$ cat config.mk
export PLATFORM = asap7
export DESIGN_NAME = hazard_unit_flat
export DESIGN_NICKNAME = d
export VERILOG_FILES = /design/src/rtl/hazard_unit_if.sv /design/src/rtl/hazard_unit.sv /design/src/flat_wrapper.sv
export SDC_FILE = /design/constraint.sdc
export NUM_CORES = 1
export LEC_CHECK = 0
export ABC_AREA = 0
export ABC_CLOCK_PERIOD_IN_PS = 490
export BUFFER_PORTS_ARGS = -buffer_cell BUFx2_ASAP7_75t_R
export CAP_MARGIN = 20
export CELL_PAD_IN_SITES_DETAIL_PLACEMENT = 0
export CELL_PAD_IN_SITES_GLOBAL_PLACEMENT = 1
export CORE_MARGIN = 3
export CORE_UTILIZATION = 47
export CORNER = TC
export CTS_CLUSTER_SIZE = 24
export DETAILED_ROUTE_END_ITERATION = 10
export PLACE_DENSITY_LB_ADDON = 0.1
export SLEW_MARGIN = 5
export SYNTH_ARGS = -nofsm -noshare
export SYNTH_HDL_FRONTEND = slang
export SYNTH_SLANG_ARGS = --single-unit
$ cat constraint.sdc
# times in ps, capacitances in fF
create_clock -name clk -period 490 [get_ports clk]
set_input_delay 0 -clock clk [delete_from_list [all_inputs] [get_ports clk]]
set_output_delay 0 -clock clk [all_outputs]
set_load 1 [all_outputs]
$ cat src/rtl/hazard_unit_if.sv
// Hazard-unit bundle: ID/EX/MEM status in, pipeline-control enables and status out.
// master = pipeline side, slave = hazard unit.
interface hazard_unit_if #(
  parameter int unsigned CNT_WIDTH = 32
);
  localparam int unsigned REG_W = 5;

  logic               id_valid;
  logic [REG_W-1:0]   id_rs1;
  logic [REG_W-1:0]   id_rs2;
  logic               id_rs1_used;
  logic               id_rs2_used;
  logic [REG_W-1:0]   id_rd;
  logic               id_mem_read;
  logic               id_reg_write;
  logic               ex_branch_taken;
  logic               dmem_req;
  logic               dmem_ready;

  logic               stall;
  logic               pc_write;
  logic               if_id_write;
  logic               if_id_flush;
  logic               pipe_hold;
  logic               bus_err;
  logic [CNT_WIDTH-1:0] stall_cnt;

  modport master (
    output id_valid, id_rs1, id_rs2, id_rs1_used, id_rs2_used, id_rd,
           id_mem_read, id_reg_write, ex_branch_taken, dmem_req, dmem_ready,
    input  stall, pc_write, if_id_write, if_id_flush, pipe_hold, bus_err, stall_cnt
  );

  modport slave (
    input  id_valid, id_rs1, id_rs2, id_rs1_used, id_rs2_used, id_rd,
           id_mem_read, id_reg_write, ex_branch_taken, dmem_req, dmem_ready,
    output stall, pc_write, if_id_write, if_id_flush, pipe_hold, bus_err, stall_cnt
  );
endinterface

$ cat src/rtl/hazard_unit.sv
// Pipeline hazard unit: load-use stall, data-memory freeze with timeout watchdog,
// branch flush priority and a saturating stall-cycle counter.
module hazard_unit #(
  parameter int unsigned DMEM_TIMEOUT = 16,
  parameter int unsigned CNT_WIDTH    = 32
) (
  input logic          clk,
  input logic          rst_n,
  hazard_unit_if.slave hz
);
  localparam int unsigned WAIT_W = $clog2(DMEM_TIMEOUT);
  localparam int unsigned REG_W  = 5;

  typedef enum logic [1:0] {RUN, MEM_WAIT, ERROR} state_t;

  state_t               state;
  logic [WAIT_W-1:0]    wait_cnt;
  logic                 bus_err_q;
  logic                 ex_ld_vld;
  logic [REG_W-1:0]     ex_ld_rd;
  logic [CNT_WIDTH-1:0] stall_cnt_q;

  logic freeze;
  logic flush;
  logic load_use;

  // Hazard detection and priority: freeze > flush > load_use.
  always_comb begin
    freeze   = (state == MEM_WAIT && !hz.dmem_ready) ||
               (state == RUN && hz.dmem_req && !hz.dmem_ready) ||
               (state == ERROR);
    // Flush is masked under reset so the reset output values hold regardless of EX.
    flush    = !freeze && hz.ex_branch_taken && rst_n;
    load_use = !freeze && !hz.ex_branch_taken && ex_ld_vld && hz.id_valid &&
               ((hz.id_rs1_used && (hz.id_rs1 == ex_ld_rd)) ||
                (hz.id_rs2_used && (hz.id_rs2 == ex_ld_rd)));

    hz.stall       = 1'b0;
    hz.pc_write    = 1'b1;
    hz.if_id_write = 1'b1;
    hz.if_id_flush = 1'b0;
    hz.pipe_hold   = 1'b0;
    if (freeze) begin
      hz.pipe_hold   = 1'b1;
      hz.pc_write    = 1'b0;
      hz.if_id_write = 1'b0;
    end else if (flush) begin
      hz.if_id_flush = 1'b1;
      hz.stall       = 1'b1;
    end else if (load_use) begin
      hz.stall       = 1'b1;
      hz.pc_write    = 1'b0;
      hz.if_id_write = 1'b0;
    end
  end

  // Data-memory wait FSM with watchdog; ERROR is terminal until reset.
  always_ff @(posedge clk or negedge rst_n) begin
    if (!rst_n) begin
      state     <= RUN;
      wait_cnt  <= '0;
      bus_err_q <= 1'b0;
    end else begin
      case (state)
        RUN: begin
          if (hz.dmem_req && !hz.dmem_ready) begin
            state    <= MEM_WAIT;
            wait_cnt <= '0;
          end
        end
        MEM_WAIT: begin
          if (hz.dmem_ready) begin
            state <= RUN;
          end else if (wait_cnt == WAIT_W'(DMEM_TIMEOUT - 1)) begin
            state     <= ERROR;
            bus_err_q <= 1'b1;
          end else begin
            wait_cnt <= wait_cnt + WAIT_W'(1);
          end
        end
        ERROR:   state <= ERROR;
        default: state <= RUN;
      endcase
    end
  end

  // Tracks whether EX holds a load with a nonzero destination; a stalled/flushed ID becomes a bubble.
  always_ff @(posedge clk or negedge rst_n) begin
    if (!rst_n) begin
      ex_ld_vld <= 1'b0;
      ex_ld_rd  <= '0;
    end else if (!hz.pipe_hold) begin
      ex_ld_vld <= hz.id_valid && hz.id_mem_read && hz.id_reg_write &&
                   (hz.id_rd != '0) && !hz.stall && !hz.if_id_flush;
      ex_ld_rd  <= hz.id_rd;
    end
  end

  // Saturating count of cycles lost to stalls or freezes.
  always_ff @(posedge clk or negedge rst_n) begin
    if (!rst_n) begin
      stall_cnt_q <= '0;
    end else if ((hz.stall || hz.pipe_hold) && (stall_cnt_q != '1)) begin
      stall_cnt_q <= stall_cnt_q + CNT_WIDTH'(1);
    end
  end

  assign hz.bus_err   = bus_err_q;
  assign hz.stall_cnt = stall_cnt_q;
endmodule

$ cat src/flat_wrapper.sv
// flat-port wrapper written by rule: the top's interface ports become plain ports
module hazard_unit_flat 
#(
  parameter int unsigned DMEM_TIMEOUT = 16,
  parameter int unsigned CNT_WIDTH    = 32
)
  (clk, rst_n, hz_id_valid, hz_id_rs1, hz_id_rs2, hz_id_rs1_used, hz_id_rs2_used, hz_id_rd, hz_id_mem_read, hz_id_reg_write, hz_ex_branch_taken, hz_dmem_req, hz_dmem_ready, hz_stall, hz_pc_write, hz_if_id_write, hz_if_id_flush, hz_pipe_hold, hz_bus_err, hz_stall_cnt);
  hazard_unit_if #(.CNT_WIDTH(CNT_WIDTH)) hz_i ();
  input logic clk;
  input logic rst_n;
  input wire logic [$bits(hz_i.id_valid)-1:0] hz_id_valid;
  input wire logic [$bits(hz_i.id_rs1)-1:0] hz_id_rs1;
  input wire logic [$bits(hz_i.id_rs2)-1:0] hz_id_rs2;
  input wire logic [$bits(hz_i.id_rs1_used)-1:0] hz_id_rs1_used;
  input wire logic [$bits(hz_i.id_rs2_used)-1:0] hz_id_rs2_used;
  input wire logic [$bits(hz_i.id_rd)-1:0] hz_id_rd;
  input wire logic [$bits(hz_i.id_mem_read)-1:0] hz_id_mem_read;
  input wire logic [$bits(hz_i.id_reg_write)-1:0] hz_id_reg_write;
  input wire logic [$bits(hz_i.ex_branch_taken)-1:0] hz_ex_branch_taken;
  input wire logic [$bits(hz_i.dmem_req)-1:0] hz_dmem_req;
  input wire logic [$bits(hz_i.dmem_ready)-1:0] hz_dmem_ready;
  output wire logic [$bits(hz_i.stall)-1:0] hz_stall;
  output wire logic [$bits(hz_i.pc_write)-1:0] hz_pc_write;
  output wire logic [$bits(hz_i.if_id_write)-1:0] hz_if_id_write;
  output wire logic [$bits(hz_i.if_id_flush)-1:0] hz_if_id_flush;
  output wire logic [$bits(hz_i.pipe_hold)-1:0] hz_pipe_hold;
  output wire logic [$bits(hz_i.bus_err)-1:0] hz_bus_err;
  output wire logic [$bits(hz_i.stall_cnt)-1:0] hz_stall_cnt;
  assign hz_i.id_valid = hz_id_valid;
  assign hz_i.id_rs1 = hz_id_rs1;
  assign hz_i.id_rs2 = hz_id_rs2;
  assign hz_i.id_rs1_used = hz_id_rs1_used;
  assign hz_i.id_rs2_used = hz_id_rs2_used;
  assign hz_i.id_rd = hz_id_rd;
  assign hz_i.id_mem_read = hz_id_mem_read;
  assign hz_i.id_reg_write = hz_id_reg_write;
  assign hz_i.ex_branch_taken = hz_ex_branch_taken;
  assign hz_i.dmem_req = hz_dmem_req;
  assign hz_i.dmem_ready = hz_dmem_ready;
  assign hz_stall = hz_i.stall;
  assign hz_pc_write = hz_i.pc_write;
  assign hz_if_id_write = hz_i.if_id_write;
  assign hz_if_id_flush = hz_i.if_id_flush;
  assign hz_pipe_hold = hz_i.pipe_hold;
  assign hz_bus_err = hz_i.bus_err;
  assign hz_stall_cnt = hz_i.stall_cnt;
  hazard_unit #(.DMEM_TIMEOUT(DMEM_TIMEOUT), .CNT_WIDTH(CNT_WIDTH)) u_core (.clk(clk), .rst_n(rst_n), .hz(hz_i));
endmodule
$ cat asap7_excerpts/config.mk
# From asap7/config.mk (excerpt)
# A value set with ?= is a default, which the design's own settings replace.
export DONT_USE_CELLS          = *x1p*_ASAP7* *xp*_ASAP7*
export DONT_USE_CELLS          += SDF* ICG*
export MIN_ROUTING_LAYER       ?= M2
export MIN_CLK_ROUTING_LAYER   ?= M4
export MAX_ROUTING_LAYER       ?= M7
$ cat asap7_excerpts/tech.lef
# From asap7/lef/asap7_tech_1x_201209.lef (excerpt)
LAYER M2
  TYPE ROUTING ;
  DIRECTION HORIZONTAL ;
  WIDTH 0.018 ;
  PITCH 0.045 0.036 ;
END M2
LAYER M3
  TYPE ROUTING ;
  DIRECTION VERTICAL ;
  PITCH 0.036 ;
  WIDTH 0.018 ;
END M3
LAYER M4
  TYPE ROUTING ;
  DIRECTION HORIZONTAL ;
  PITCH 0.048 ;
  WIDTH 0.024 ;
END M4
LAYER M5
  TYPE ROUTING ;
  DIRECTION VERTICAL ;
  PITCH 0.048 ;
  WIDTH 0.024 ;
END M5
LAYER M6
  TYPE ROUTING ;
  DIRECTION HORIZONTAL ;
  PITCH 0.064 ;
  WIDTH 0.032 ;
END M6
LAYER M7
  TYPE ROUTING ;
  DIRECTION VERTICAL ;
  PITCH 0.064 ;
  WIDTH 0.032 ;
  TYPE ROUTING ;
  DIRECTION VERTICAL ;
END M7
# From asap7/lef/asap7sc7p5t_28_R_1x_220121a.lef (excerpt)
SITE asap7sc7p5t
  CLASS CORE ;
  SIZE 0.054 BY 0.270 ;
END asap7sc7p5t
$ cat asap7_excerpts/setRC.tcl
# From asap7/setRC.tcl (excerpt)
# Resistance in kohm and capacitance in fF, per um of wire. Final timing uses extracted values instead.
set_layer_rc -layer M2 -resistance 4.62311E-02 -capacitance 1.84542E-01
set_layer_rc -layer M3 -resistance 3.63251E-02 -capacitance 1.53955E-01
set_layer_rc -layer M4 -resistance 2.03083E-02 -capacitance 1.89434E-01
set_layer_rc -layer M5 -resistance 1.93005E-02 -capacitance 1.71593E-01
set_layer_rc -layer M6 -resistance 1.18619E-02 -capacitance 1.76146E-01
set_layer_rc -layer M7 -resistance 1.25311E-02 -capacitance 1.47030E-01
set_wire_rc -signal -resistance 3.23151E-02 -capacitance 1.73323E-01
set_wire_rc -clock -resistance 5.13971E-02 -capacitance 1.44549E-01
$ cat asap7_excerpts/cells.lib
/* An excerpt, not the whole library; the values are those that the flow read. Cells: for some kinds
   of gate, the type with the most total area after synthesis of run 1. It also covers part of the
   worst setup path after synthesis of run 1. Delay tables are given for some arcs of that path.
   Where several tables fit an arc's edges, the slowest sets its delay; tables that set no delay on
   this path are left out. Further tables are examples, with their first few index points only. All
   files have the units and conditions of the first. Other cells, attributes and tables are omitted.
   */
/* asap7/lib/NLDM/asap7sc7p5t_SEQ_RVT_TT_nldm_220123.lib */
library (asap7sc7p5t_SEQ_RVT_TT_nldm_220123) {
  delay_model : table_lookup;
  capacitive_load_unit (1,ff);
  leakage_power_unit : "1pW";
  time_unit : "1ps";
  voltage_unit : "1V";
  input_threshold_pct_fall : 50;
  input_threshold_pct_rise : 50;
  nom_temperature : 25;
  nom_voltage : 0.7;
  output_threshold_pct_fall : 50;
  output_threshold_pct_rise : 50;
  slew_lower_threshold_pct_fall : 10;
  slew_lower_threshold_pct_rise : 10;
  slew_upper_threshold_pct_fall : 90;
  slew_upper_threshold_pct_rise : 90;
  operating_conditions (PVT_0P7V_25C) {
    process : 1;
    temperature : 25;
    voltage : 0.7;
  }
  lu_table_template (delay_template_7x7) {
    variable_1 : input_net_transition;
    variable_2 : total_output_net_capacitance;
  }
  power_lut_template (passive_power_template_7x1) {
    variable_1 : input_transition_time;
  }
  cell (DFFASRHQNx1_ASAP7_75t_R) {
    area : 0.37908;
    leakage_power () {
      value : 288.555;
    }
    pin (QN) {
      direction : output;
      function : "IQN";
      timing () {
        related_pin : "CLK";
        timing_sense : non_unate;
        timing_type : rising_edge;
        cell_fall (delay_template_7x7) {
          index_1 ("5, 10, 20, 40, 80, 160, 320");
          index_2 ("0.72, 1.44, 2.88, 5.76, 11.52, 23.04, 46.08");
          values ( \
            "52.3163, 58.133, 67.2161, 80.6453, 102.26, 141.037, 216.121", \
            "54.0278, 59.8579, 68.9454, 82.3745, 103.994, 142.767, 217.848", \
            "57.3852, 63.2169, 72.3062, 85.7377, 107.359, 146.133, 221.215", \
            "63.0432, 68.8819, 77.9739, 91.4094, 113.046, 151.79, 226.828", \
            "71.2421, 77.1001, 86.1947, 99.6339, 121.274, 160.028, 235.072", \
            "82.509, 88.3227, 97.4044, 110.844, 132.466, 171.227, 246.26", \
            "97.6352, 103.419, 112.47, 125.896, 147.549, 186.348, 261.403" \
          );
        }
      }
    }
    pin (CLK) {
      direction : input;
      capacitance : 0.462899;
      internal_power () {
        when : "(!D * !RESETN * !SETN * !QN)";
        rise_power (passive_power_template_7x1) {
          index_1 ("5, 10, 20");
          values ( \
            "0.267014, 0.264108, 0.259228" \
          );
        }
      }
    }
    pin (D) {
      direction : input;
      capacitance : 0.561679;
    }
    pin (RESETN) {
      direction : input;
      capacitance : 0.73979;
    }
    pin (SETN) {
      direction : input;
      capacitance : 1.07945;
    }
    ff (IQN,IQNN) {
      clear : "!SETN";
      clocked_on : "CLK";
      next_state : "!D";
      preset : "!RESETN";
    }
  }
}
/* asap7/lib/NLDM/asap7sc7p5t_SIMPLE_RVT_TT_nldm_211120.lib.gz */
library (asap7sc7p5t_SIMPLE_RVT_TT_nldm_211120) {
  lu_table_template (delay_template_7x7_x1) {
    variable_1 : input_net_transition;
    variable_2 : total_output_net_capacitance;
  }
  power_lut_template (power_template_7x7_x1) {
    variable_1 : input_transition_time;
    variable_2 : total_output_net_capacitance;
  }
  cell (OR3x1_ASAP7_75t_R) {
    area : 0.08748;
    pin (Y) {
      direction : output;
      function : "(A) + (B) + (C)";
      timing () {
        related_pin : "C";
        timing_sense : positive_unate;
        timing_type : combinational;
        cell_fall (delay_template_7x7_x1) {
          index_1 ("5, 10, 20, 40, 80, 160, 320");
          index_2 ("0.72, 1.44, 2.88, 5.76, 11.52, 23.04, 46.08");
          values ( \
            "27.9606, 31.5357, 37.4773, 47.77, 66.8839, 104.335, 178.991", \
            "29.074, 32.6708, 38.621, 48.8835, 68.0187, 105.477, 180.134", \
            "31.1625, 34.7543, 40.6799, 50.9759, 70.111, 107.56, 182.219", \
            "34.8504, 38.4776, 44.4442, 54.7112, 73.8859, 111.315, 185.969", \
            "40.131, 43.9123, 50.0861, 60.5315, 79.814, 117.305, 191.944", \
            "47.9471, 51.9898, 58.5046, 69.3361, 88.8213, 126.511, 201.259", \
            "60.1479, 64.6324, 71.6151, 82.9485, 102.859, 140.383, 215.225" \
          );
        }
      }
    }
    pin (A) {
      direction : input;
      capacitance : 0.591509;
    }
    pin (B) {
      direction : input;
      capacitance : 0.553062;
    }
    pin (C) {
      direction : input;
      capacitance : 0.553348;
    }
  }
  cell (OR4x1_ASAP7_75t_R) {
    area : 0.10206;
    leakage_power () {
      value : 88.8269;
    }
    pin (Y) {
      direction : output;
      function : "(A) + (B) + (C) + (D)";
      internal_power () {
        related_pin : "D";
        rise_power (power_template_7x7_x1) {
          index_1 ("5, 10, 20");
          index_2 ("0.72, 1.44");
          values ( \
            "0.0961952, 0.100153", \
            "0.0931204, 0.0968892", \
            "0.0891498, 0.0918894" \
          );
        }
      }
    }
    pin (A) {
      direction : input;
      capacitance : 0.596175;
    }
    pin (B) {
      direction : input;
      capacitance : 0.551855;
    }
    pin (C) {
      direction : input;
      capacitance : 0.547777;
    }
    pin (D) {
      direction : input;
      capacitance : 0.567232;
    }
  }
  cell (XNOR2x1_ASAP7_75t_R) {
    area : 0.17496;
    pin (Y) {
      direction : output;
      function : "(A * B) + (!A * !B)";
      timing () {
        related_pin : "B";
        timing_sense : positive_unate;
        timing_type : combinational;
        when : "A";
        cell_rise (delay_template_7x7_x1) {
          index_1 ("5, 10, 20, 40, 80, 160, 320");
          index_2 ("0.72, 1.44, 2.88, 5.76, 11.52, 23.04, 46.08");
          values ( \
            "19.3658, 21.4455, 24.9626, 31.2122, 42.8839, 65.7244, 111.225", \
            "20.511, 22.589, 26.14, 32.3842, 44.0577, 66.9062, 112.406", \
            "22.8288, 24.8575, 28.4191, 34.6626, 46.3444, 69.1634, 114.738", \
            "26.5616, 28.6793, 32.3506, 38.7145, 50.4464, 73.3085, 118.831", \
            "32.2689, 34.4642, 38.1911, 44.6538, 56.5189, 79.5159, 125.016", \
            "40.1021, 42.4455, 46.3233, 52.9193, 64.8515, 87.8972, 133.835", \
            "50.396, 53.0835, 57.3346, 64.2145, 76.3749, 99.424, 145.03" \
          );
        }
      }
    }
    pin (A) {
      direction : input;
      capacitance : 1.51956;
    }
    pin (B) {
      direction : input;
      capacitance : 1.51635;
    }
  }
  cell (XNOR2x2_ASAP7_75t_R) {
    area : 0.16038;
    leakage_power () {
      value : 236.537;
    }
    pin (Y) {
      direction : output;
      function : "(A * B) + (!A * !B)";
    }
    pin (A) {
      direction : input;
      capacitance : 0.972655;
    }
    pin (B) {
      direction : input;
      capacitance : 0.940348;
    }
  }
}
==> Word-level counts from Yosys, hierarchy flattened <==
Cells that the tools add are included.
{ "word_totals": {"regBits": 45, "latch_bits": 0, "mem_bits_rw": 0, "mem_bits_ro": 0, "in_bits": 25, "out_inout_bits": 38, "memories": 0} }
{ "classes": {"add_sub_neg": 2, "mul": 0, "div_mod_pow": 0, "order_cmp": 0, "n_eq_ne": 10, "n_shift": 0, "n_mux": 17, "n_bitwise": 1, "n_reduce_logical": 33} }
{ "ops": {"columns": ["cell", "n"], "rows": [
  ["32-bit by 1-bit adder with 32-bit output, second input constant", 1],
  ["32-bit != test, second input constant", 1],
  ["1-bit logical AND", 18],
  ["4-bit 2-to-1 mux", 3],
  ["5-bit == test", 2],
  ["1-bit 2-to-1 mux", 9],
  ["4-bit one-hot mux with 2 select lines", 1],
  ["2-bit 2-to-1 mux", 3],
  ["2-bit != test, second input constant", 3],
  ["2-bit one-hot mux with 3 select lines", 1],
  ["1-bit logical NOT", 5],
  ["5-bit nonzero test", 1],
  ["4-bit by 1-bit adder with 4-bit output, second input constant", 1],
  ["4-bit == test, second input constant", 1],
  ["1-bit logical OR", 4],
  ["4-bit AND reduction", 1],
  ["3-bit != test, second input constant", 1],
  ["3-bit AND reduction", 1],
  ["2-bit by 1-bit == test with 1-bit output, second input constant", 1],
  ["2-bit == test, second input constant", 1],
  ["2-bit logical NOT", 1],
  ["2-bit AND reduction", 1],
  ["2-bit nonzero test", 1],
  ["1-bit NOT", 1]
]} }

==> Depth between registers and ports, before layout <==
Gate-level depths: netlist of run 1.
{ "logic_depth": {"word_depth": 16, "depth_mapped": 8, "depth_no_buf": 6} }

==> Worst setup path before layout of run 1 <==
OpenSTA, ideal clock, no wires.
{ "synth_timing": {"path_kind": "flip-flop to flip-flop", "startpoint": "reg u_core.stall_cnt_q[23], in the netlist u_core.hz.stall_cnt[23]", "endpoint": "reg u_core.stall_cnt_q[4], in the netlist u_core.hz.stall_cnt[4]", "setup_ps": 26.0, "arrival_time_ps": 311.9, "required_time_ps": 464.0, "path_slack_ps": 152.1, "stages_incl_launch_ff": 8, "n_path_buf": 1, "path_cell_list": "DFFASRHQNx1 -> OR4x1 -> OR3x1 -> OR4x1 -> NOR2x2 -> BUFx3 -> OR3x1 -> XNOR2x1"} }
{ "synth_between": {"elab_chain_cells": 2} }
{ "synth_rtl": {"columns": ["element", "line", "source"], "rows": [
  ["from (decl)", "hazard_unit.sv:21", "logic [CNT_WIDTH-1:0] stall_cnt_q;"],
  ["from (signal assigned)", "hazard_unit.sv:104", "stall_cnt_q <= stall_cnt_q + CNT_WIDTH'(1);"],
  ["32-bit != test", "hazard_unit.sv:103", "end else if ((hz.stall || hz.pipe_hold) && (stall_cnt_q != '1)) begin"],
  ["1-bit logical AND", "hazard_unit.sv:103", null]
]} }
No other way between the ends.
A chain may end at the register's enable or synchronous reset.

==> Worst setup path after layout of run 1 <==
{ "layout_timing": {"startpoint": "reg u_core.stall_cnt_q[0], in the netlist u_core.hz.stall_cnt[0]", "endpoint": "reg u_core.stall_cnt_q[21], in the netlist u_core.hz.stall_cnt[21]"} }
{ "layout_between": {"elab_chain_cells": 2, "elab_cells_between_ends": 3} }
{ "layout_rtl": {"columns": ["element"], "rows": [
  ["branches (longest 2 deep; another with 32-bit by 1-bit adder with 32-bit output)"]
]} }
Parallel ways; which one is timed is not known.

==> Cells and area after synthesis of run 1, for the excerpt's cell types <==
{ "synth_cells_by_type": {"columns": ["cell", "n", "area_um2"], "rows": [
  ["DFFASRHQNx1", 45, 17.059],
  ["OR4x1", 20, 2.041],
  ["XNOR2x2", 12, 1.925],
  ["OR3x1", 20, 1.750],
  ["XNOR2x1", 8, 1.400],
  ["other types (27)", 148, 13.282],
  ["all cells", 253, 37.456]
]} }

==> Slew, load and delay along the worst setup path after synthesis of run 1 <==
OpenSTA, ideal clock, no wires.
{ "synth_path_start": {"path_kind": "flip-flop to flip-flop", "launch_clk_at_ps": 0.0} }
{ "synth_arcs": {"columns": ["cell", "arc", "edge_in_out", "input_slew_ps", "load_cap_fF", "arc_delay_ps"], "rows": [
  ["DFFASRHQNx1", "CLK to QN", "rise to fall", 0.0, 4.51, 73.1],
  ["OR4x1", "A to Y", "fall to fall", 48.5, 4.29, 58.6],
  ["OR3x1", "C to Y", "fall to fall", 38.2, 1.67, 39.1],
  ["OR4x1", "D to Y", "fall to fall", 19.1, 2.56, 48.6],
  ["NOR2x2", "B to Y", "fall to rise", 26.8, 4.28, 20.6],
  ["BUFx3", "A to Y", "rise to rise", 26.9, 5.38, 28.2],
  ["OR3x1", "B to Y", "rise to rise", 20.2, 1.51, 22.0],
  ["XNOR2x1", "B to Y", "rise to rise", 16.9, 0.56, 21.7]
]} }
{ "synth_capture": {"arrival_time_ps": 311.9, "required_time_ps": 464.0, "path_slack_ps": 152.1} }

==> impl_metrics.json, run 1 <==
{
  "grt_pass1_vias": 2569,
  "crit_path_max_fanout": 25,
  "viasPerCell": 6.11,
  "cp.arrival_ps": 461,
  "core_um2": 76.5,
  "synth_warnings": 1,
  "ir_worst_vdd_mv": 1.76,
  "yosys-top-cells-area": "DFFASRHQNx1, OR4x1, XNOR2x2",
  "firstDrtPassIters": 4,
  "crit_path_end_kind": "flip-flop",
  "min_period_over_period_pct": 86.1,
  "synth.ff_latch_count": 45,
  "wl_m3_um": 396,
  "cts_buffers": 5,
  "place_congestion": 0.542,
  "cts_root_buffer": "BUFx2",
  "final_max_slew_viol_count": 0,
  "fin_nets": 408,
  "worstPathRequired_ps": 530,
  "grt_max_degree": 47,
  "drcViolationCount": 0,
  "setup_ws_ps": 68.2,
  "finalHoldViolations": 17,
  "syn_area_per_cell_um2": 0.148,
  "antenna_left": 0,
  "dp_slack_ps": 75.9,
  "failed_checks": "negative hold slack",
  "io_pins": 63,
  "clock-sinks": 45,
  "wirelength_um": 826,
  "grt_usage_pct": 4.41,
  "syn_area_um2": 37.5,
  "cp-start-kind": "flip-flop",
  "cp-startpoint": "u_core.hz.stall_cnt[0]",
  "port-buffer-count": 62,
  "postCtsSetupBuffers": 0,
  "cp_slowest_stage_delay_ps": 79,
  "worst_hold_path_type": "input port to asynchronous set/reset pin",
  "wl_m4_um": 128,
  "slowest_stage": "DFFASRHQNx1",
  "path_clk_slew_ps": 39,
  "r2r-start": "u_core.hz.stall_cnt[0]",
  "initial_utilization_pct": 49.0,
  "chipHeight_um": 14.9,
  "power_leakage_nw": 35.2,
  "outcome": "finished with violations",
  "die_area_um2": 223,
  "clock_path_buffers": 2,
  "cellPowerDensity_mw_per_mm2": 5070,
  "synth.distinct_cells": 32,
  "cpLargestDelayFamily": "simple AND/OR/NAND/NOR gates",
  "drv_cap": 0,
  "dp_hpwl_um": 653,
  "setup-violations-final": 0,
  "drt-m2-wl_um": 259,
  "antenna_cells": 0,
  "syn_to_final_growth_pct": 27.5,
  "whs_ps": -3.24,
  "num_rows": 32,
  "critical_path_buf_inv_count": 0,
  "drt_iter0_markers": 54,
  "vias": 2738,
  "yosysTopAreaCellShare_pct": 45.5,
  "htreeDepth": 2,
  "wire_per_inst_um": 1.84,
  "fin_crit_ps": 422,
  "synth_cells": 253,
  "path_cells": "OR4x1, OR3x1, OR3x1, NOR2x2, OR5x1, OA21x2",
  "cp_common_cell": "OR3x1",
  "yosysSeqAreaShare_pct": 45.5,
  "yosysTopAreaCell": "DFFASRHQNx1",
  "tns_ps": 0,
  "layout_commonest_cell": "BUFx2",
  "insertion_delay_ps": 55,
  "fp.dieW_um": 14.9,
  "grt_overflow": 0,
  "cts_tree": "done",
  "clock_skew_ps": 5.43,
  "drive_gt1_share_pct": 36.7,
  "grt_pass1_wl_mm": 1.28,
  "crit_type": "flip-flop to flip-flop",
  "rsz0062_at_grt": "false",
  "tightest_slew_ps": 142,
  "final_cell_mix": "BUFx2, DFFASRHQNx1, TIEHIx1",
  "fmax_ghz": 2.37,
  "relSlewSlack_pct": 55.5
}
## cell families after synthesis
group                  count (synthesis)  share of synthesized area (%)
buffers and inverters                 53                           7.47
XOR/XNOR                              30                           13.2
other                                  1                          0.117
AO/OA/AOI/OAI                         32                           9.42
flip-flops                            45                           45.5
AND/OR/NAND/NOR                       92                           24.3
## through the flow
step           power, mW  instance area (µm²)  utilization (%)  hold WS, ps  std cells
3_5_place_dp       0.177                 44.9             58.7         26.5        414
5_1_grt            0.251                 47.7             62.4         1.33        448
3_3_place_gp       0.176                 44.9             58.7         25.8        414
2_1_floorplan      0.152                 39.4                -        -21.2        297
6_report           0.242                 47.7             62.4        -3.24        448
4_1_cts            0.245                 47.7             62.4         1.30        448
## per-layer routing
metal | global-route usage (%) | vias to the layer above | part of all wire, %
M1 | - | 1060 | -
M2 | 7.69 | 1480 | 31
M3 | 8.77 | 161 | 48
M4 | 3.55 | 37 | 15
M5 | 1.63 | 0 | 5.1
M6 | 0 | 0 | 0
M7 | 0 | - | 0
## report_power, final
part	internal, mW	switching (mW)	total [mW]
clock network	0.0326	0.0341	0.0666
registers	0.101	0.0114	0.113
logic	0.0346	0.0280	0.0626
## cells in the mapped netlist, drive strengths merged
cell type	n
XOR2	10
OR2	5
OR4	21
OA211	2
AO21	10
XNOR2	20
TIEHI	1
AND4	7
AOI221	1
AOI21	4
OR3	20
AO32	2
OR5	9
NAND2	3
NOR3	2
DFFASRHQN	45
INV	43
NOR2	14
OAI21	4
AOI22	2
BUF	10
AO22	1
AND2	5
OA21	6
AND3	6
## worst paths after layout
check	cells after the start	endpoint	slack [ps]
setup / recovery	6	u_core.hz.stall_cnt[21]	68
hold / removal	3	u_core.hz.stall_cnt[24]	-3
setup reg to reg	6	u_core.hz.stall_cnt[21]	68
hold reg to reg	1	u_core.hz.bus_err	54
max in group asynchronous	3	u_core.hz.stall_cnt[11]	453
min in group clk	5	u_core.wait_cnt[2]	5
## worst reg2reg max path: stages, from the launching register on
cell and delay, ps:
DFFASRHQNx1 79, OR4x1 57, OR3x1 64, OR3x1 75
NOR2x2 61, OR5x1 47, OA21x2 24
## sequential cells by signal, indices dropped and copies added (netlist names)
register	flops
u_core.state	2
u_core.hz.stall_cnt	32
u_core.ex_ld_vld	1
u_core.hz.bus_err	1
u_core.wait_cnt	4
u_core.ex_ld_rd	5
## timing repair
| action | in CTS | in global routing |
|---|---|---|
| hold endpoints to repair | 57 | 0 |
| gates resized for setup | 0 | 0 |
| hold buffers | 26 | 0 |
## layout make-up
cell class	count	area (µm²)
tie	45	1.97
fill	444	28.8
multi-input combinational	154	17.6
tap	64	1.87
inverter	43	1.88
sequential	45	17.1
timing repair buffer	89	6.50
clock buffer	8	0.919
Power figures use the tool's default switching activity.
==> run 2, diff against run 1 <==
Settings changed: CTS_BUF_LIST set to BUFx16f_ASAP7_75t_R.
==> impl_metrics.json, run 2 (synthesized netlist as in run 1, its figures left out) <==
{
  "layout_commonest_cell": "BUFx2",
  "grt_overflow": 0,
  "grt_pass1_vias": 2449,
  "relSlewSlack_pct": 55.0,
  "tns_ps": 0,
  "cts_root_buffer": "BUFx16f",
  "power_leakage_nw": 35.6,
  "antenna_left": 0,
  "setup_ws_ps": 73.8,
  "final_max_slew_viol_count": 0,
  "cp.arrival_ps": 439,
  "ir_worst_vdd_mv": 1.91,
  "core_um2": 76.5,
  "cp-start-kind": "flip-flop",
  "final_cell_mix": "BUFx2, DFFASRHQNx1, TIEHIx1",
  "cp-startpoint": "u_core.hz.stall_cnt[0]",
  "fill_cells": 447,
  "grt_max_degree": 47,
  "num_rows": 32,
  "tightest_slew_ps": 144,
  "largest_register_ffs": 32,
  "cp_slowest_stage_delay_ps": 74,
  "dp_hpwl_um": 653,
  "final_util_pct": 62.2,
  "wire_per_inst_um": 1.88,
  "crit_path_end_kind": "flip-flop",
  "htreeDepth": 2,
  "syn_to_final_growth_pct": 27.1,
  "dp_slack_ps": 75.9,
  "grt_usage_pct": 4.36,
  "io_pins": 63,
  "port-buffer-count": 62,
  "path_clk_slew_ps": 11,
  "finalHoldViolations": 0,
  "rsz0062_at_grt": "false",
  "wirelength_um": 816,
  "initial_utilization_pct": 49.0,
  "cpLargestDelayFamily": "simple AND/OR/NAND/NOR gates",
  "cts_tree": "done",
  "outcome": "finished clean",
  "place_congestion": 0.542,
  "worst_hold_path_type": "input port to asynchronous set/reset pin",
  "viasPerCell": 6.15,
  "reg2reg_slack_ps": 74,
  "drcViolationCount": 0,
  "crit_cells": 6,
  "fp.dieW_um": 14.9,
  "setup.worst_path.end": "u_core.hz.stall_cnt[21]",
  "path_cells": "OR4x1, OR3x1, OR3x1, NOR2x2, OR5x1, OA21x2",
  "clock_skew_ps": 2.45,
  "worstPathRequired_ps": 512,
  "clock_path_buffers": 2,
  "cts_buffers": 5,
  "chipHeight_um": 14.9,
  "r2r-end": "u_core.hz.stall_cnt[21]",
  "fin_nets": 394,
  "reg2reg_depth": 6,
  "clock-sinks": 45,
  "crit_type": "flip-flop to flip-flop",
  "drt_iter0_markers": 55,
  "setup-violations-final": 0,
  "vias": 2670,
  "firstDrtPassIters": 2,
  "cellPowerDensity_mw_per_mm2": 6080,
  "critical_path_buf_inv_count": 0,
  "min_period_over_period_pct": 84.9,
  "crit_path_max_fanout": 25,
  "fmax_ghz": 2.40,
  "r2r-start": "u_core.hz.stall_cnt[0]",
  "grt_pass1_wl_mm": 1.25,
  "die_area_um2": 223,
  "fin_crit_ps": 416,
  "drv_cap": 0,
  "slowest_stage": "OR3x1",
  "antenna_cells": 0,
  "cp_common_cell": "OR3x1",
  "insertion_delay_ps": 41,
  "drive_gt1_share_pct": 34.3
}
## run 2: metrics by stage
stage	hold WS, ps	area (µm²)	power [mW]	cells
finish	2.36	47.6	0.289	434
global route	9.06	47.6	0.300	434
CTS	7.32	47.6	0.293	434
detailed placement	26.5	44.9	0.177	414
global placement	25.8	44.9	0.176	414
floorplan	-21.2	39.4	0.152	297
## run 2: final cells by class
class	instances	area, µm²	share of cell area, %
clock buffer	5	1.60	3.37
tie	45	1.97	4.14
tap	64	1.87	3.92
clock inverter	3	0.175	0.368
timing repair buffer	75	5.48	11.5
inverter	43	1.88	3.95
multi-input combinational	154	17.6	36.9
sequential	45	17.1	35.8
## run 2: metal layers
| layer | GRT usage, % | wire length (µm) | vias to the layer above | part of all wire, % |
|---|---|---|---|---|
| M1 | - | - | 1032 | - |
| M2 | 7.96 | 264 | 1441 | 32 |
| M3 | 8.30 | 385 | 155 | 47 |
| M4 | 3.39 | 124 | 42 | 15 |
| M5 | 1.78 | 42 | 0 | 5.1 |
| M6 | 0 | 0 | 0 | 0 |
| M7 | 0 | 0 | - | 0 |
## run 2: how the worst min path moves through the flow
stage | startpoint | endpoint
6_report | rst_n | u_core.hz.stall_cnt[24]
2_1_floorplan | rst_n | u_core.ex_ld_rd[0]
5_1_grt | rst_n | u_core.hz.stall_cnt[23]
4_1_cts | rst_n | u_core.hz.stall_cnt[25]
3_3_place_gp | hz_id_rd[3] | u_core.ex_ld_rd[3]
3_5_place_dp | hz_id_rd[0] | u_core.ex_ld_rd[0]
## run 2: power breakdown
group	total, mW	internal [mW]	leakage (nW)	switching, mW
clock network	0.114	0.0720	2.71	0.0420
logic	0.0610	0.0334	24.9	0.0275
registers	0.114	0.103	8.04	0.0114
## run 2: what timing repair did
action,4_1_cts,5_1_grt
setup buffers,0,0
resized for setup,0,0
hold buffers,12,0
hold endpoints to repair,6,0
==> run 3, diff against run 2 <==
Settings changed: ABC_CLOCK_PERIOD_IN_PS 490 to 350, CORE_UTILIZATION 47 to 40.
Clock period 490 ps to 350 ps, I/O delays scaled along.
==> impl_metrics.json, run 3 (synthesized netlist as in run 1, its figures left out) <==
{
  "drive_gt1_share_pct": 37.5,
  "place_congestion": 0.533,
  "failed_checks": "negative hold slack",
  "firstDrtPassIters": 4,
  "min_period_over_period_pct": 96.7,
  "fin_crit_ps": 338,
  "largest_register_ffs": 32,
  "clock-sinks": 45,
  "reg2reg_depth": 6,
  "worstPathRequired_ps": 372,
  "worst_hold_path_type": "input port to asynchronous set/reset pin",
  "dp_slack_ps": 6.80,
  "crit_type": "flip-flop to flip-flop",
  "htreeDepth": 2,
  "clock_skew_ps": 2.98,
  "crit_cells": 6,
  "grt_overflow": 0,
  "cts_tree": "done",
  "ir_worst_vdd_mv": 2.99,
  "critical_path_buf_inv_count": 0,
  "grt_max_degree": 47,
  "tightest_slew_ps": 155,
  "power_leakage_nw": 39.3,
  "fmax_ghz": 2.96,
  "viasPerCell": 5.98,
  "r2r-start": "u_core.hz.stall_cnt[13]",
  "num_rows": 34,
  "initial_utilization_pct": 42.4,
  "drt_iter0_markers": 78,
  "syn_to_final_growth_pct": 32.0,
  "final_max_slew_viol_count": 0,
  "fp.dieW_um": 15.7,
  "tns_ps": 0,
  "wirelength_um": 852,
  "core_um2": 88.2,
  "drv_cap": 0,
  "grt_pass1_wl_mm": 1.35,
  "antenna_left": 0,
  "setup_ws_ps": 11.7,
  "insertion_delay_ps": 41,
  "vias": 2735,
  "dp_hpwl_um": 685,
  "fin_nets": 413,
  "grt_pass1_vias": 2642,
  "cp.arrival_ps": 361,
  "wire_per_inst_um": 1.86,
  "reg2reg_slack_ps": 12,
  "grt_usage_pct": 4.27,
  "drcViolationCount": 0,
  "cpLargestDelayFamily": "simple AND/OR/NAND/NOR gates",
  "io_pins": 63,
  "cellPowerDensity_mw_per_mm2": 8360,
  "layout_commonest_cell": "BUFx2",
  "port-buffer-count": 62,
  "whs_ps": -3.21,
  "cts_buffers": 5,
  "outcome": "finished with violations",
  "cp-start-kind": "flip-flop",
  "clock_path_buffers": 2,
  "fill_cells": 466,
  "r2r-end": "u_core.hz.stall_cnt[21]",
  "cp_slowest_stage_delay_ps": 60,
  "path_cells": "OR5x1, OR4x1, OR3x2, NOR2x2, OR5x1, OA21x2",
  "setup-violations-final": 0,
  "p_total_mw": 0.413,
  "rsz0062_at_grt": "false",
  "finalHoldViolations": 3,
  "final_cell_mix": "BUFx2, DFFASRHQNx1, TIEHIx1",
  "crit_path_end_kind": "flip-flop",
  "relSlewSlack_pct": 51.4,
  "crit_path_max_fanout": 25,
  "die_area_um2": 246,
  "slowest_stage": "DFFASRHQNx1",
  "path_clk_slew_ps": 11,
  "cp_common_cell": "OR5x1",
  "antenna_cells": 0,
  "cts_root_buffer": "BUFx16f",
  "chipHeight_um": 15.7
}
-- run 3: layout make-up --
| cell class | instances | area [µm²] | share of cell area, % |
|---|---|---|---|
| sequential | 45 | 17.1 | 34.5 |
| tap | 68 | 1.98 | 4.01 |
| clock inverter | 3 | 0.175 | 0.354 |
| inverter | 43 | 1.88 | 3.80 |
| clock buffer | 5 | 1.60 | 3.24 |
| tie | 45 | 1.97 | 3.98 |
| multi-input combinational | 154 | 17.6 | 35.5 |
| timing repair buffer | 94 | 7.20 | 14.6 |
-- run 3: metal layers --
layer	GRT usage (%)	routed length, µm
M7	0	0
M6	0	0
M5	1.28	36
M4	3.21	121
M3	8.52	416
M2	7.89	277
-- run 3: metrics by stage --
| stage | hold WS [ps] | cells | area, µm² | utilization, % |
|---|---|---|---|---|
| final | -3.21 | 457 | 49.4 | 56.0 |
| after global routing | 0.771 | 457 | 49.4 | 56.0 |
| after CTS | 6.13 | 457 | 49.4 | 56.0 |
| after detailed placement | 26.1 | 437 | 46.8 | 53.0 |
| after global placement | 25.8 | 437 | 46.8 | 53.0 |
| after floorplan | -21.2 | 297 | 39.4 | - |
-- run 3: how the worst max path moves through the flow --
stage,start,endpoint,slack [ps]
after floorplan,u_core.hz.stall_cnt[23],u_core.hz.stall_cnt[4],12
after global placement,u_core.hz.stall_cnt[12],u_core.hz.stall_cnt[28],11
after detailed placement,u_core.hz.stall_cnt[13],u_core.hz.stall_cnt[28],7
after CTS,u_core.hz.stall_cnt[13],u_core.hz.stall_cnt[21],6
after global routing,u_core.hz.stall_cnt[13],u_core.hz.stall_cnt[28],0.4
final,u_core.hz.stall_cnt[13],u_core.hz.stall_cnt[21],12
-- run 3: repair_timing --
action                     4_1_cts  5_1_grt
hold endpoints to repair         6        0
setup endpoints to repair        0        8
hold buffers                    12        0
setup buffers                    0        0
resized for setup                0        1
-- run 3: report_power, final --
group	total, mW	leakage, nW	switching (mW)	internal, mW
Combinational	0.0950	28.6	0.0431	0.0519
Clock	0.161	2.71	0.0598	0.101
Sequential	0.158	8.04	0.0135	0.144
